The PDK used here is ASAP7 with modified .lib files: the timing, capacitance and power values were changed, while the .lef, .gds and wire RC files are unchanged. All results below are for the modified .lib, and differ from what the original PDK gives.

### config.mk
export PLATFORM = asap7
export DESIGN_NAME = mux4_serializer
export DESIGN_NICKNAME = d
export VERILOG_FILES = /design/src/rtl/mux_pkg.sv /design/src/rtl/mux4_1.sv /design/src/rtl/mux4_serializer.sv
export SDC_FILE = /design/constraint.sdc
export NUM_CORES = 1
export LEC_CHECK = 0
export ABC_AREA = 0
export BUFFER_PORTS_ARGS = -buffer_cell BUFx4_ASAP7_75t_R
export CORE_AREA = 1.5 1.5 5.6 5.8
export CORNER = WC
export DETAILED_ROUTE_END_ITERATION = 16
export DIE_AREA = 0 0 7.1 7.3
export MAX_ROUTING_LAYER = M5
export PLACE_DENSITY_LB_ADDON = 0.08
export SLEW_MARGIN = 20
export SYNTH_ARGS = -nofsm -noshare
export SYNTH_HDL_FRONTEND = slang
export SYNTH_SLANG_ARGS = --single-unit
export TNS_END_PERCENT = 50
export WC_NLDM_LIB_FILES = /design/modified/asap7sc7p5t_AO_RVT_SS_nldm_211120.lib /design/modified/asap7sc7p5t_INVBUF_RVT_SS_nldm_220122.lib /design/modified/asap7sc7p5t_OA_RVT_SS_nldm_211120.lib /design/modified/asap7sc7p5t_SIMPLE_RVT_SS_nldm_211120.lib /design/modified/asap7sc7p5t_SEQ_RVT_SS_nldm_220123.lib
### constraint.sdc
# times in ps, capacitances in fF
create_clock -name clk -period 328 [get_ports clk]
set_clock_uncertainty 20 [all_clocks]
set_input_delay 0 -clock clk [delete_from_list [all_inputs] [get_ports clk]]
set_output_delay 0 -clock clk [all_outputs]
set_load 5 [all_outputs]
### src/rtl/mux_pkg.sv
// Shared definitions for the 4-bit serializer: word width and FSM state encoding.
package mux_pkg;

  localparam int unsigned WORD_W = 4;
  localparam int unsigned CNT_W  = 2;

  typedef enum logic {
    IDLE  = 1'b0,
    SHIFT = 1'b1
  } state_t;

endpackage

### src/rtl/mux4_1.sv
// Combinational 4:1 bit multiplexer.
module mux4_1
  import mux_pkg::*;
(
  input  logic [WORD_W-1:0] a,
  input  logic [CNT_W-1:0]  sel,
  output logic              y
);

  assign y = a[sel];

endmodule

### src/rtl/mux4_serializer.sv
// Serializes a 4-bit word onto a valid/ready bit stream via a 4:1 mux,
// with back-to-back word acceptance on the last bit.
module mux4_serializer
  import mux_pkg::*;
#(
  parameter bit MSB_FIRST = 1'b0
) (
  input  logic              clk,
  input  logic              rst_n,
  input  logic [WORD_W-1:0] in_data,
  input  logic              in_valid,
  output logic              in_ready,
  output logic              out_bit,
  output logic              out_valid,
  input  logic              out_ready,
  output logic              out_last,
  output logic [CNT_W-1:0]  sel
);

  state_t            r_state;
  logic [CNT_W-1:0]  r_cnt;
  logic [WORD_W-1:0] r_data_q;

  state_t            w_state_nxt;
  logic [CNT_W-1:0]  w_cnt_nxt;
  logic [WORD_W-1:0] w_data_nxt;
  logic              w_in_xfer;
  logic              w_out_xfer;
  logic              w_cnt_max;

  assign w_cnt_max  = (r_cnt == 2'd3);
  assign in_ready   = (r_state == IDLE) || ((r_state == SHIFT) && w_cnt_max && out_ready);
  assign out_valid  = (r_state == SHIFT);
  assign out_last   = (r_state == SHIFT) && w_cnt_max;
  assign sel        = MSB_FIRST ? (2'd3 - r_cnt) : r_cnt;
  assign w_in_xfer  = in_valid && in_ready;
  assign w_out_xfer = out_valid && out_ready;

  always_comb begin
    w_state_nxt = r_state;
    w_cnt_nxt   = r_cnt;
    w_data_nxt  = r_data_q;
    case (r_state)
      IDLE: begin
        if (w_in_xfer) begin
          w_data_nxt  = in_data;
          w_cnt_nxt   = '0;
          w_state_nxt = SHIFT;
        end
      end
      SHIFT: begin
        if (w_out_xfer) begin
          if (!w_cnt_max) begin
            w_cnt_nxt = r_cnt + 2'd1;
          end else if (w_in_xfer) begin
            // last bit leaves while the next word arrives: reload without a bubble
            w_data_nxt = in_data;
            w_cnt_nxt  = '0;
          end else begin
            w_state_nxt = IDLE;
          end
        end
      end
      default: w_state_nxt = IDLE;
    endcase
  end

  always_ff @(posedge clk or negedge rst_n) begin
    if (!rst_n) begin
      r_state  <= IDLE;
      r_cnt    <= '0;
      r_data_q <= '0;
    end else begin
      r_state  <= w_state_nxt;
      r_cnt    <= w_cnt_nxt;
      r_data_q <= w_data_nxt;
    end
  end

  mux4_1 u_mux (
    .a   (r_data_q),
    .sel (sel),
    .y   (out_bit)
  );

endmodule

### asap7_excerpts/config.mk
# Excerpt of asap7/config.mk
# The design's config.mk overrides what is set with ?=.
export DONT_USE_CELLS          = *x1p*_ASAP7* *xp*_ASAP7*
export DONT_USE_CELLS          += SDF* ICG*
export PLACE_DENSITY ?= 0.60
export MIN_ROUTING_LAYER       ?= M2
export MIN_CLK_ROUTING_LAYER   ?= M4
export MAX_ROUTING_LAYER       ?= M7
### asap7_excerpts/tech.lef
# Excerpt of asap7/lef/asap7_tech_1x_201209.lef
LAYER M2
  TYPE ROUTING ;
  DIRECTION HORIZONTAL ;
  WIDTH 0.018 ;
  PITCH 0.045 0.036 ;
END M2
LAYER M3
  TYPE ROUTING ;
  DIRECTION VERTICAL ;
  PITCH 0.036 ;
  WIDTH 0.018 ;
END M3
LAYER M4
  TYPE ROUTING ;
  DIRECTION HORIZONTAL ;
  PITCH 0.048 ;
  WIDTH 0.024 ;
END M4
LAYER M5
  TYPE ROUTING ;
  DIRECTION VERTICAL ;
  PITCH 0.048 ;
  WIDTH 0.024 ;
END M5
LAYER M6
  TYPE ROUTING ;
  DIRECTION HORIZONTAL ;
  PITCH 0.064 ;
  WIDTH 0.032 ;
END M6
LAYER M7
  TYPE ROUTING ;
  DIRECTION VERTICAL ;
  PITCH 0.064 ;
  WIDTH 0.032 ;
  TYPE ROUTING ;
  DIRECTION VERTICAL ;
END M7
# Excerpt of asap7/lef/asap7sc7p5t_28_R_1x_220121a.lef
SITE asap7sc7p5t
  CLASS CORE ;
  SIZE 0.054 BY 0.270 ;
END asap7sc7p5t
### asap7_excerpts/setRC.tcl
# Excerpt of asap7/setRC.tcl
# kohm/um and fF/um, for estimates until the routed wires are extracted.
set_layer_rc -layer M2 -resistance 4.62311E-02 -capacitance 1.84542E-01
set_layer_rc -layer M3 -resistance 3.63251E-02 -capacitance 1.53955E-01
set_layer_rc -layer M4 -resistance 2.03083E-02 -capacitance 1.89434E-01
set_layer_rc -layer M5 -resistance 1.93005E-02 -capacitance 1.71593E-01
set_layer_rc -layer M6 -resistance 1.18619E-02 -capacitance 1.76146E-01
set_layer_rc -layer M7 -resistance 1.25311E-02 -capacitance 1.47030E-01
set_wire_rc -signal -resistance 3.23151E-02 -capacitance 1.73323E-01
set_wire_rc -clock -resistance 5.13971E-02 -capacitance 1.44549E-01
### asap7_excerpts/modified/cells.lib
/* modified .lib (not the original values) */
/* Excerpt of the modified library that the flow read. It holds, for a selection of cell families,
   the type with the most instances after synthesis. Some cells of the worst setup path after
   synthesis are included. Delay tables are given for some arcs of that path, cut to the rows and
   columns near its slews and loads. Where several tables fit an arc's edges, the slowest sets its
   delay; tables that set no delay on this path are left out. Further tables are examples, with
   their first few index points only. Units and nominal conditions, the same in each file, are given
   once. Everything else is left out. */
/* /design/modified/asap7sc7p5t_AO_RVT_SS_nldm_211120.lib (modified) */
library (asap7sc7p5t_AO_RVT_SS_nldm_211120) {
  delay_model : table_lookup;
  capacitive_load_unit (1,ff);
  leakage_power_unit : "1pW";
  time_unit : "1ps";
  voltage_unit : "1V";
  input_threshold_pct_fall : 50;
  input_threshold_pct_rise : 50;
  nom_voltage : 0.63;
  output_threshold_pct_fall : 50;
  output_threshold_pct_rise : 50;
  slew_lower_threshold_pct_fall : 10;
  slew_lower_threshold_pct_rise : 10;
  slew_upper_threshold_pct_fall : 90;
  slew_upper_threshold_pct_rise : 90;
  lu_table_template (delay_template_7x7_x1) {
    variable_1 : input_net_transition;
    variable_2 : total_output_net_capacitance;
  }
  power_lut_template (power_template_7x7_x1) {
    variable_1 : input_transition_time;
    variable_2 : total_output_net_capacitance;
  }
  cell (AO21x1_ASAP7_75t_R) {
    area : 0.08748;
    leakage_power () {
      value : 2010.42;
    }
    pin (Y) {
      direction : output;
      function : "(A1 * A2) + (B)";
      timing () {
        related_pin : "A2";
        timing_sense : positive_unate;
        timing_type : combinational;
        cell_rise (delay_template_7x7_x1) {
          index_1 ("80, 160");
          index_2 ("0.72, 1.44");
          values ( \
            "52.4702, 59.1109", \
            "65.9005, 72.7499" \
          );
        }
      }
      internal_power () {
        related_pin : "B";
        when : "(!A1 * !A2)";
        rise_power (power_template_7x7_x1) {
          index_1 ("5, 10");
          index_2 ("0.72, 1.44, 2.88");
          values ( \
            "0.0933012, 0.0963619, 0.098701", \
            "0.0905985, 0.0937777, 0.0963378" \
          );
        }
      }
    }
    pin (A1) {
      direction : input;
      capacitance : 0.483636;
    }
    pin (A2) {
      direction : input;
      capacitance : 0.496557;
    }
    pin (B) {
      direction : input;
      capacitance : 0.497393;
    }
  }
}
/* /design/modified/asap7sc7p5t_INVBUF_RVT_SS_nldm_220122.lib (modified) */
library (asap7sc7p5t_INVBUF_RVT_SS_nldm_211120) {
  lu_table_template (delay_template_7x7_x1) {
    variable_1 : input_net_transition;
    variable_2 : total_output_net_capacitance;
  }
  cell (BUFx12f_ASAP7_75t_R) {
    area : 0.26244;
    leakage_power () {
      value : 15841.6;
    }
    pin (Y) {
      direction : output;
      function : "A";
    }
    pin (A) {
      direction : input;
      capacitance : 1.80591;
    }
  }
  cell (BUFx6f_ASAP7_75t_R) {
    area : 0.1458;
    pin (Y) {
      direction : output;
      function : "A";
      timing () {
        related_pin : "A";
        timing_sense : positive_unate;
        timing_type : combinational;
        cell_rise (delay_template_7x7_x1) {
          index_1 ("20, 40, 80");
          index_2 ("2.88, 5.76, 11.52");
          values ( \
            "36.0046, 41.1882, 50.3839", \
            "45.0974, 50.248, 59.5763", \
            "57.9092, 63.3282, 72.7889" \
          );
        }
      }
    }
    pin (A) {
      direction : input;
      capacitance : 0.928969;
    }
  }
  cell (INVx1_ASAP7_75t_R) {
    area : 0.04374;
    leakage_power () {
      value : 1173.88;
    }
    pin (Y) {
      direction : output;
      function : "!A";
    }
    pin (A) {
      direction : input;
      capacitance : 0.515102;
    }
  }
  cell (INVx8_ASAP7_75t_R) {
    area : 0.1458;
    pin (Y) {
      direction : output;
      function : "!A";
      timing () {
        related_pin : "A";
        timing_sense : negative_unate;
        timing_type : combinational;
        cell_rise (delay_template_7x7_x1) {
          index_1 ("10, 20, 40");
          index_2 ("5.76, 11.52, 23.04");
          values ( \
            "8.55403, 12.2279, 19.3998", \
            "11.2134, 15.017, 22.1721", \
            "14.7771, 20.0139, 27.8737" \
          );
        }
      }
    }
    pin (A) {
      direction : input;
      capacitance : 3.80376;
    }
  }
}
/* /design/modified/asap7sc7p5t_OA_RVT_SS_nldm_211120.lib (modified) */
library (asap7sc7p5t_OA_RVT_SS_nldm_211120) {
  lu_table_template (delay_template_7x7_x1) {
    variable_1 : input_net_transition;
    variable_2 : total_output_net_capacitance;
  }
  cell (OA211x2_ASAP7_75t_R) {
    area : 0.11664;
    leakage_power () {
      value : 2761.01;
    }
    pin (Y) {
      direction : output;
      function : "(A1 * B * C) + (A2 * B * C)";
    }
    pin (A1) {
      direction : input;
      capacitance : 0.362014;
    }
    pin (A2) {
      direction : input;
      capacitance : 0.385122;
    }
    pin (B) {
      direction : input;
      capacitance : 0.291954;
    }
    pin (C) {
      direction : input;
      capacitance : 0.300125;
    }
  }
  cell (OA21x2_ASAP7_75t_R) {
    area : 0.10206;
    pin (Y) {
      direction : output;
      function : "(A1 * B) + (A2 * B)";
      timing () {
        related_pin : "B";
        timing_sense : positive_unate;
        timing_type : combinational;
        when : "(A1 * !A2)";
        cell_rise (delay_template_7x7_x1) {
          index_1 ("10, 20, 40");
          index_2 ("1.44, 2.88");
          values ( \
            "44.1928, 51.9994", \
            "47.5713, 55.3929", \
            "54.2531, 62.0702" \
          );
        }
      }
    }
    pin (A1) {
      direction : input;
      capacitance : 0.410404;
    }
    pin (A2) {
      direction : input;
      capacitance : 0.434339;
    }
    pin (B) {
      direction : input;
      capacitance : 0.425286;
    }
  }
}
/* /design/modified/asap7sc7p5t_SIMPLE_RVT_SS_nldm_211120.lib (modified) */
library (asap7sc7p5t_SIMPLE_RVT_SS_nldm_211120) {
  lu_table_template (delay_template_7x7_x1) {
    variable_1 : input_net_transition;
    variable_2 : total_output_net_capacitance;
  }
  power_lut_template (power_template_7x7_x1) {
    variable_1 : input_transition_time;
    variable_2 : total_output_net_capacitance;
  }
  cell (AND3x1_ASAP7_75t_R) {
    area : 0.08748;
    leakage_power () {
      value : 2623.57;
    }
    pin (Y) {
      direction : output;
      function : "(A * B * C)";
      timing () {
        related_pin : "A";
        timing_sense : positive_unate;
        timing_type : combinational;
        cell_rise (delay_template_7x7_x1) {
          index_1 ("5, 10");
          index_2 ("0.72, 1.44, 2.88");
          values ( \
            "47.25, 55.8454, 70.7573", \
            "49.0335, 57.5783, 72.5328" \
          );
        }
      }
    }
    pin (A) {
      direction : input;
      capacitance : 0.526721;
    }
    pin (B) {
      direction : input;
      capacitance : 0.490688;
    }
    pin (C) {
      direction : input;
      capacitance : 0.489929;
    }
  }
  cell (NAND2x1_ASAP7_75t_R) {
    area : 0.08748;
    leakage_power () {
      value : 1662.44;
    }
    pin (Y) {
      direction : output;
      function : "(!A) + (!B)";
      timing () {
        related_pin : "A";
        timing_sense : negative_unate;
        timing_type : combinational;
        cell_rise (delay_template_7x7_x1) {
          index_1 ("5, 10");
          index_2 ("0.72, 1.44, 2.88");
          values ( \
            "12.8318, 16.9005, 24.8667", \
            "14.2412, 18.345, 26.3441" \
          );
        }
      }
      internal_power () {
        related_pin : "B";
        rise_power (power_template_7x7_x1) {
          index_1 ("5, 10");
          index_2 ("0.72, 1.44, 2.88");
          values ( \
            "0.196639, 0.20279, 0.207264", \
            "0.188563, 0.196265, 0.201599" \
          );
        }
      }
    }
    pin (A) {
      direction : input;
      capacitance : 0.795413;
    }
    pin (B) {
      direction : input;
      capacitance : 0.795022;
    }
  }
  cell (NOR2x1_ASAP7_75t_R) {
    area : 0.08748;
    leakage_power () {
      value : 2109.95;
    }
    pin (Y) {
      direction : output;
      function : "(!A * !B)";
      timing () {
        related_pin : "A";
        timing_sense : negative_unate;
        timing_type : combinational;
        cell_rise (delay_template_7x7_x1) {
          index_1 ("5, 10, 20");
          index_2 ("0.72, 1.44");
          values ( \
            "15.4786, 20.6402", \
            "17.2902, 22.4902", \
            "20.4264, 25.6652" \
          );
        }
      }
    }
    pin (A) {
      direction : input;
      capacitance : 0.902597;
    }
    pin (B) {
      direction : input;
      capacitance : 0.917428;
    }
  }
  cell (OR3x1_ASAP7_75t_R) {
    area : 0.08748;
    leakage_power () {
      value : 2283.31;
    }
    pin (Y) {
      direction : output;
      function : "(A) + (B) + (C)";
      timing () {
        related_pin : "A";
        timing_sense : positive_unate;
        timing_type : combinational;
        cell_rise (delay_template_7x7_x1) {
          index_1 ("5, 10, 20");
          index_2 ("0.72, 1.44, 2.88");
          values ( \
            "16.3632, 20.5085, 28.452", \
            "17.8466, 22.0124, 29.9932", \
            "20.8049, 24.9486, 32.8387" \
          );
        }
      }
    }
    pin (A) {
      direction : input;
      capacitance : 0.477786;
    }
    pin (B) {
      direction : input;
      capacitance : 0.444486;
    }
    pin (C) {
      direction : input;
      capacitance : 0.444939;
    }
  }
  cell (TIEHIx1_ASAP7_75t_R) {
    area : 0.04374;
    leakage_power () {
      value : 1.47836;
    }
    pin (H) {
      direction : output;
      function : "1";
    }
  }
  cell (XNOR2x2_ASAP7_75t_R) {
    area : 0.16038;
    leakage_power () {
      value : 4657.54;
    }
    pin (Y) {
      direction : output;
      function : "(A * B) + (!A * !B)";
      timing () {
        related_pin : "A";
        timing_sense : positive_unate;
        timing_type : combinational;
        when : "B";
        cell_rise (delay_template_7x7_x1) {
          index_1 ("5, 10, 20");
          index_2 ("1.44, 2.88");
          values ( \
            "35.7707, 42.3723", \
            "37.2553, 43.8591", \
            "40.1811, 46.7728" \
          );
        }
      }
    }
    pin (A) {
      direction : input;
      capacitance : 0.631534;
    }
    pin (B) {
      direction : input;
      capacitance : 0.601154;
    }
  }
}
/* /design/modified/asap7sc7p5t_SEQ_RVT_SS_nldm_220123.lib (modified) */
library (asap7sc7p5t_SEQ_RVT_SS_nldm_220123) {
  lu_table_template (delay_template_7x7) {
    variable_1 : input_net_transition;
    variable_2 : total_output_net_capacitance;
  }
  power_lut_template (passive_power_template_7x1) {
    variable_1 : input_transition_time;
  }
  cell (DFFASRHQNx1_ASAP7_75t_R) {
    area : 0.37908;
    leakage_power () {
      value : 9009.88;
    }
    pin (QN) {
      direction : output;
      function : "IQN";
      timing () {
        related_pin : "CLK";
        timing_sense : non_unate;
        timing_type : rising_edge;
        cell_fall (delay_template_7x7) {
          index_1 ("5, 10, 20");
          index_2 ("0.72, 1.44, 2.88");
          values ( \
            "68.2935, 76.2436, 88.3099", \
            "69.8508, 77.8189, 89.8875", \
            "72.9972, 80.9452, 93.0181" \
          );
        }
      }
    }
    pin (CLK) {
      direction : input;
      capacitance : 0.377564;
      internal_power () {
        when : "(!D * !RESETN * !SETN * !QN)";
        rise_power (passive_power_template_7x1) {
          index_1 ("5, 10");
          values ( \
            "0.248354, 0.246514" \
          );
        }
      }
    }
    pin (D) {
      direction : input;
      capacitance : 0.459196;
    }
    pin (RESETN) {
      direction : input;
      capacitance : 0.612502;
    }
    pin (SETN) {
      direction : input;
      capacitance : 0.892977;
    }
    ff (IQN,IQNN) {
      clear : "!SETN";
      clocked_on : "CLK";
      next_state : "!D";
      preset : "!RESETN";
    }
  }
}
The following results are with the modified .lib, not the original.
### Word level (Yosys, flattened, before mapping)

Index checks and enable logic that the tools add are counted.

| storage, ports and cells | value |
|---|---|
| input bits | 8 |
| logic and storage cells | 29 |
| bits in registers | 7 |

| operators by class | value |
|---|---|
| mux-type cells | 14 |
| equality and inequality tests | 3 |
| $add $sub $neg | 1 |
| $lt $le $gt $ge | 1 |
| bitwise logic cells | 1 |
| reductions and logical operators | 6 |

Operator list:

| cell | count |
|---|---|
| two-way mux 4 bit | 3 |
| case mux 4 bit (2 select lines) | 1 |
| two-way mux 2 bit | 3 |
| logical AND 1 bit | 4 |
| two-way mux 1 bit | 4 |
| != test 2 x 1 -> 1 bit (second input constant) | 2 |
| case mux 2 bit (2 select lines) | 1 |
| less-than comparator 2 x 3 -> 1 bit (second input constant) | 1 |
| adder 2 x 1 -> 2 bit (second input constant) | 1 |
| binary-select mux 1 bit (select 2 bit) | 1 |
| == test 2 bit (second input constant) | 1 |
| case mux 1 bit (2 select lines) | 1 |
| AND reduction 2 bit | 1 |
| logical OR 1 bit | 1 |
| inverter 1 bit | 1 |

### Depth between registers and ports, before layout

| logic depth | value |
|---|---|
| depth in word-level cells | 9 |
| depth in mapped cells | 6 |
| depth with buffers taken out | 4 |

### Hierarchy

Synthesis repeated with hierarchy kept, for this count alone.

| unflattened totals | value |
|---|---|
| cell total of the unflattened synthesis | 47 |
| area total of the unflattened synthesis | 5.978 um2 |

Modules (own cells, without submodules):

| module | cells an instance | area an instance (um2) | times used |
|---|---|---|---|
| mux4_serializer | 39 | 5.293 | 1 |
| mux4_1 | 8 | 0.685 | 1 |

### Worst setup path after synthesis

OpenSTA, ideal clock, no wires.

| timing path | value |
|---|---|
| path kind | reg2reg |
| start point | register r_cnt[0] (netlist: sel[0]) |
| end point | register r_data_q[1] |
| data required time | 279.7 ps |
| clock period less this slack | 389.0 ps |
| cell stages (with the launch flop) | 7 |
| setup slack | -61.0 ps |
| library setup time | 28.3 ps |
| buffers on the path | 2 |
| arrival | 340.7 ps |
| path through | DFFASRHQNx1 > BUFx12f > INVx8 > AO31x2 > AO21x1 > OA21x2 > BUFx6f |

| on the way | value |
|---|---|
| cells in the longest elaborated chain, start to end | 9 |
| elaborated cells on any way between the ends | 11 |

RTL lines:

| item | RTL line | text |
|---|---|---|
| start: declaration | mux4_serializer.sv:21 | `logic [CNT_W-1:0] r_cnt;` |
| start signal: assignment | mux4_serializer.sv:75 | `r_cnt <= w_cnt_nxt;` |
| == test 2 bit (*) | mux4_serializer.sv:31 | `assign w_cnt_max = (r_cnt == 2'd3);` |
| logical AND 1 bit (*) (2 in series) | mux4_serializer.sv:32 | `assign in_ready = (r_state == IDLE) \|\| ((r_state == SHIFT) && w_cnt_max && out_ready);` |
| logical OR 1 bit (*) | mux4_serializer.sv:32 |  |
| via in_ready | mux4_serializer.sv:12 | `output logic in_ready,` |
| logical AND 1 bit (*) | mux4_serializer.sv:36 | `assign w_in_xfer = in_valid && in_ready;` |
| two-way mux 4 bit (*) | -- |  |
| two-way mux 4 bit (2 in series) | -- |  |
| case mux 4 bit (2 select lines) (*) | -- |  |
| end signal: assignment | mux4_serializer.sv:76 | `r_data_q <= w_data_nxt;` |
| end: declaration | mux4_serializer.sv:22 | `logic [WORD_W-1:0] r_data_q;` |

The timed path passes the listed nets; every way through them passes the cells marked *. The select of a mux whose other input is x is not followed.
A chain may end at the register's enable or synchronous reset.

### Worst setup path in the final report

| timing path | value |
|---|---|
| start point | register r_cnt[0] (netlist: sel[0]) |
| end point | register r_data_q[2] |

| on the way | value |
|---|---|
| cells in the longest elaborated chain, start to end | 9 |
| elaborated cells on any way between the ends | 11 |

RTL lines:

| item | RTL line |
|---|---|
| == test 2 bit (*) | mux4_serializer.sv:31 |
| logical AND 1 bit (2 in series) | mux4_serializer.sv:32 |
| logical OR 1 bit | mux4_serializer.sv:32 |
| logical AND 1 bit | mux4_serializer.sv:36 |
| two-way mux 4 bit (3 in series) | -- |
| case mux 4 bit (2 select lines) | -- |

Every way passes the cells marked *; elsewhere a longest branch is shown, timed or not. The select of a mux whose other input is x is not followed.

### The excerpt's cells in the synthesized netlist

Instances and area:

| library cell | count | total area (um2) |
|---|---|---|
| DFFASRHQNx1 | 7 | 2.654 |
| AO21x1 | 7 | 0.612 |
| INVx1 | 7 | 0.306 |
| NAND2x1 | 4 | 0.350 |
| AND3x1 | 3 | 0.262 |
| OA211x2 | 2 | 0.233 |
| BUFx12f | 1 | 0.262 |
| XNOR2x2 | 1 | 0.160 |
| BUFx6f | 1 | 0.146 |
| INVx8 | 1 | 0.146 |
| OA21x2 | 1 | 0.102 |
| NOR2x1 | 1 | 0.087 |
| OR3x1 | 1 | 0.087 |
| TIEHIx1 | 1 | 0.044 |
| other types (5) | 6 | 0.671 |
| all cells | 44 | 6.124 |

### Cell delays on the worst setup path before layout

OpenSTA, ideal clock, no wires.

| launch | value |
|---|---|
| path kind | reg2reg |
| launch clock arrival | 0.0 ps |

Arcs:

| library cell | pins | transitions | input slew (ps) | fanout | output load (fF) | cell delay (ps) | output arrival (ps) |
|---|---|---|---|---|---|---|---|
| DFFASRHQNx1 | CLK -> QN | rise -> fall | 0.0 | 1 | 1.81 | 77.7 | 77.7 |
| BUFx12f | A -> Y | fall -> fall | 41.4 | 7 | 7.41 | 51.4 | 129.2 |
| INVx8 | A -> Y | fall -> rise | 20.8 | 5 | 7.16 | 12.3 | 141.5 |
| AO31x2 | A2 -> Y | rise -> rise | 14.4 | 7 | 8.56 | 71.7 | 213.2 |
| AO21x1 | A2 -> Y | rise -> rise | 84.9 | 1 | 0.43 | 50.6 | 263.8 |
| OA21x2 | B -> Y | rise -> rise | 19.4 | 1 | 0.93 | 44.6 | 308.4 |
| BUFx6f | A -> Y | rise -> rise | 21.5 | 1 | 0.46 | 32.3 | 340.7 |

| at the end point | value |
|---|---|
| arrival | 340.7 ps |
| data required time | 279.7 ps |
| setup slack | -61.0 ps |

The following results are with the modified .lib, not the original.
==> parameters.txt <==
Parameter                              Value

Status
  Run status ... finished with violations
  Violated checks ... setup timing

Floorplan
  Core footprint ... 16.4 um2
  Number of top-level pins ... 14
  Die area ... 51.8 um2
  Number of cell rows ... 15
  Starting density of the core ... 37.3%
  Die span in x ... 7.10 um
  Height of the chip ... 7.30 um

Final layout
  Layout Nets ... 85
  Most common library cell in the layout ignoring fill and taps ... BUFx2_ASAP7_75t_R
  Number of antenna repair diodes ... 0
  Layout overhead on the synthesized area ... 60.5%
  Share of final-layout standard cells stronger than drive strength 1 ... 50.0%
  Leading cell types in the layout, fill and taps excluded ... BUFx2_ASAP7_75t_R, BUFx4_ASAP7_75t_R
  Number of filler cells placed in the layout ... 91

Timing
  Max-slew violation count ... 0
  Post-layout minimum cycle time ... 392 ps
  Worst Hold Slack ... 4.42 ps
  Final number of hold-violating endpoints ... 0
  Slew at the pin with the worst max-slew slack ... 74.5 ps
  Unrepaired setup endpoints after global routing ... true
  Slack of the critical path ... -63.6 ps
  Number of endpoints failing setup at the final stage ... 10
  Slew Limit Headroom ... 76.7%
  Fin crit share ... 119%
  Fmax ... 2550 MHz

Yosys
  Mean instance size in the synthesized netlist ... 0.139 um2
  Number of instances in the synthesized netlist ... 44
  Sequential fraction of the synthesis area ... 43.3%
  Largest area contributor in the synthesized netlist ... DFFASRHQNx1_ASAP7_75t_R
  Flip-flop and latch count after synthesis ... 7
  Total number of yosys warnings ... 1
  Count of different cell masters after synthesis ... 19
  Top cell type's share of synthesized area ... 43.3%
  Mapped Area ... 6.12 um2
  Top cells by area, synth ... DFFASRHQNx1_ASAP7_75t_R, AO21x1_ASAP7_75t_R, NAND2x1_ASAP7_75t_R, INVx1_ASAP7_75t_R, AND3x1_ASAP7_75t_R

Clock network
  Number of buffers on the longest clock path ... 2
  Clock slew at reported path FFs ... 29 ps
  Clk sinks ... 7
  CTS buffer count ... 3
  Root buffer cell ... BUFx2_ASAP7_75t_R
  Depth of the CTS H-tree ... 1
  Clock latency of the later-clocked register in the worst-skew pair ... 75 ps
  CTS tree ... done

Critical path
  Crit start category ... register
  Highest fanout seen on the critical path ... 6
  Crit path arrival time ... 421 ps
  CP max-delay cell ... DFFASRHQNx1_ASAP7_75t_R
  Cell repeated most along the worst path ... BUFx6f_ASAP7_75t_R
  Worst setup path category ... register to register
  Ordered cell list for the critical path ... BUFx6f -> INVx8 -> AO31x2 -> BUFx6f -> AND3x1 -> AO21x2
  Delay contributed by the slowest stage of the critical path ... 106 ps
  Critical Path Sink Type ... register
  Worst EP required ... 357 ps

Detailed routing
  Total length of routed M3 wires ... 61 um
  Final wirelength ... 128 um
  Number of routed nets with antenna violations ... 0
  TritonRoute pass-1 iters ... 3
  Starting DRC count in detailed routing ... 9
  Highest routing layer actually used ... M5
  Detailed-route DRC error count ... 0
  Avg WL per Cell ... 1.21 um
  Via count ... 485
  Detail-routed via count per cell ... 4.58
  Wire length on M4 ... 13 um
  Length of routed wiring on M2 ... 47 um

Pwr
  P_leak ... 170 nW
  Worst ir drop on vdd ... 0.00564 V
  Total power consumption of the routed design ... 0.172 mW
  Power Density ... 17500 mW/mm2

Worst hold path
  Hold WC Path Type ... primary input to register

GRT
  Grt total ovfl ... 0
  Wire length of the first global-routing pass ... 208 um
  All-Layer GR Usage ... 4.39%
  Vias in the first global route ... 500
  Pin count of the biggest net entering global routing ... 8

Place
  Port Buffer Count ... 13
  Last weighted congestion value of the routability-driven placer ... 0.528
  Detailed placer's ending HPWL ... 94.2 um

Run
  Max_cap viols ... 0
-- metrics by stage --
step	util [%]	area, um2	worst slack (ps)	instances	setup TNS, ps
6_report	59.9	9.83	-63.6	106	-424
5_1_grt	59.9	9.83	-75.5	106	-526
2_1_floorplan	-	6.39	-56.6	50	-160
3_3_place_gp	51.6	8.46	-3.05	94	-3.05
3_5_place_dp	51.6	8.46	-5.05	94	-5.05
4_1_cts	58.8	9.65	-68.6	105	-234
-- kinds of logic after synthesis --
family	count (synthesis)	synth area share [%]
buffers and inverters	12	16.2
AND/OR/NAND/NOR	10	14.5
AO/OA/AOI/OAI	13	22.6
flip-flops	7	43.3
XOR/XNOR	1	2.62
other	1	0.714
-- flip-flops by register name, summed over array words and instances (netlist names) --
name	cells
r_data_q	4
sel	2
out_valid	1
-- worst max-delay path, delay by kind of cell, from the launching register on --
family	cells	cell delay [ps]
DFF	1	106
AOI/OAI and AO/OA	2	75
and+or+nand+nor	1	53
buffers and inverters	3	112
-- area by class of cell --
type / instances / area (um2) / area share [%]
clock buffers: 4 / 0.292 / 2.97
inverters: 9 / 0.510 / 5.19
multi-input cells: 24 / 2.43 / 24.8
flip-flops and latches: 7 / 2.65 / 27.0
well taps: 30 / 0.875 / 8.90
tie cells: 7 / 0.306 / 3.12
repair buffers: 25 / 2.76 / 28.0
-- repair_timing --
item / CTS / global route
endpoints found under the hold margin: 13 / 0
setup buffers: 1 / 1
endpoints found under the setup margin: 5 / 8
hold buffers: 6 / 0
gates resized for setup: 11 / 1
pin swaps: 4 / 2
-- synth_stat cells (all sizes together) --
library cell  n
OA21          1
AO31          1
AND3          3
AND4          1
BUF           3
XNOR2         1
OR3           1
INV           9
NOR2          1
DFFASRHQN     7
NAND2         4
AO21          9
TIEHI         1
OA211         2
-- power breakdown --
part           internal [mW]  leakage, nW  switching (mW)  total (mW)
sequential            0.0385         39.1         0.00706      0.0456
combinational         0.0652          126          0.0453       0.111
clock                0.00992         5.28         0.00626      0.0162
total                  0.114          170          0.0586       0.172
-- routing by layer --
metal  GRT usage [%]  vias to the layer above
M1                 -                      197
M2              6.35                      252
M3              6.05                       27
M4              2.92                        9
M5              1.36                        0
M6                 -                        0
M7                 -                        -
-- worst paths after layout --
| path | startpoint | endpoint | slack, ps | cells past startpoint |
|---|---|---|---|---|
| setup / recovery | sel[0]$_DFFE_PN0P_ | r_data_q[2]$_DFFE_PN0P_ | -64 | 6 |
| hold / removal | in_data[0] | r_data_q[0]$_DFFE_PN0P_ | 4 | 3 |
| setup reg to reg | sel[0]$_DFFE_PN0P_ | r_data_q[2]$_DFFE_PN0P_ | -64 | 6 |
| hold reg to reg | r_data_q[3]$_DFFE_PN0P_ | r_data_q[3]$_DFFE_PN0P_ | 74 | 2 |
| max in group asynchronous | rst_n | r_data_q[2]$_DFFE_PN0P_ | 240 | 4 |
| min in group asynchronous | rst_n | sel[1]$_DFFE_PN0P_ | 25 | 4 |
Power figures use the tool's default switching activity.
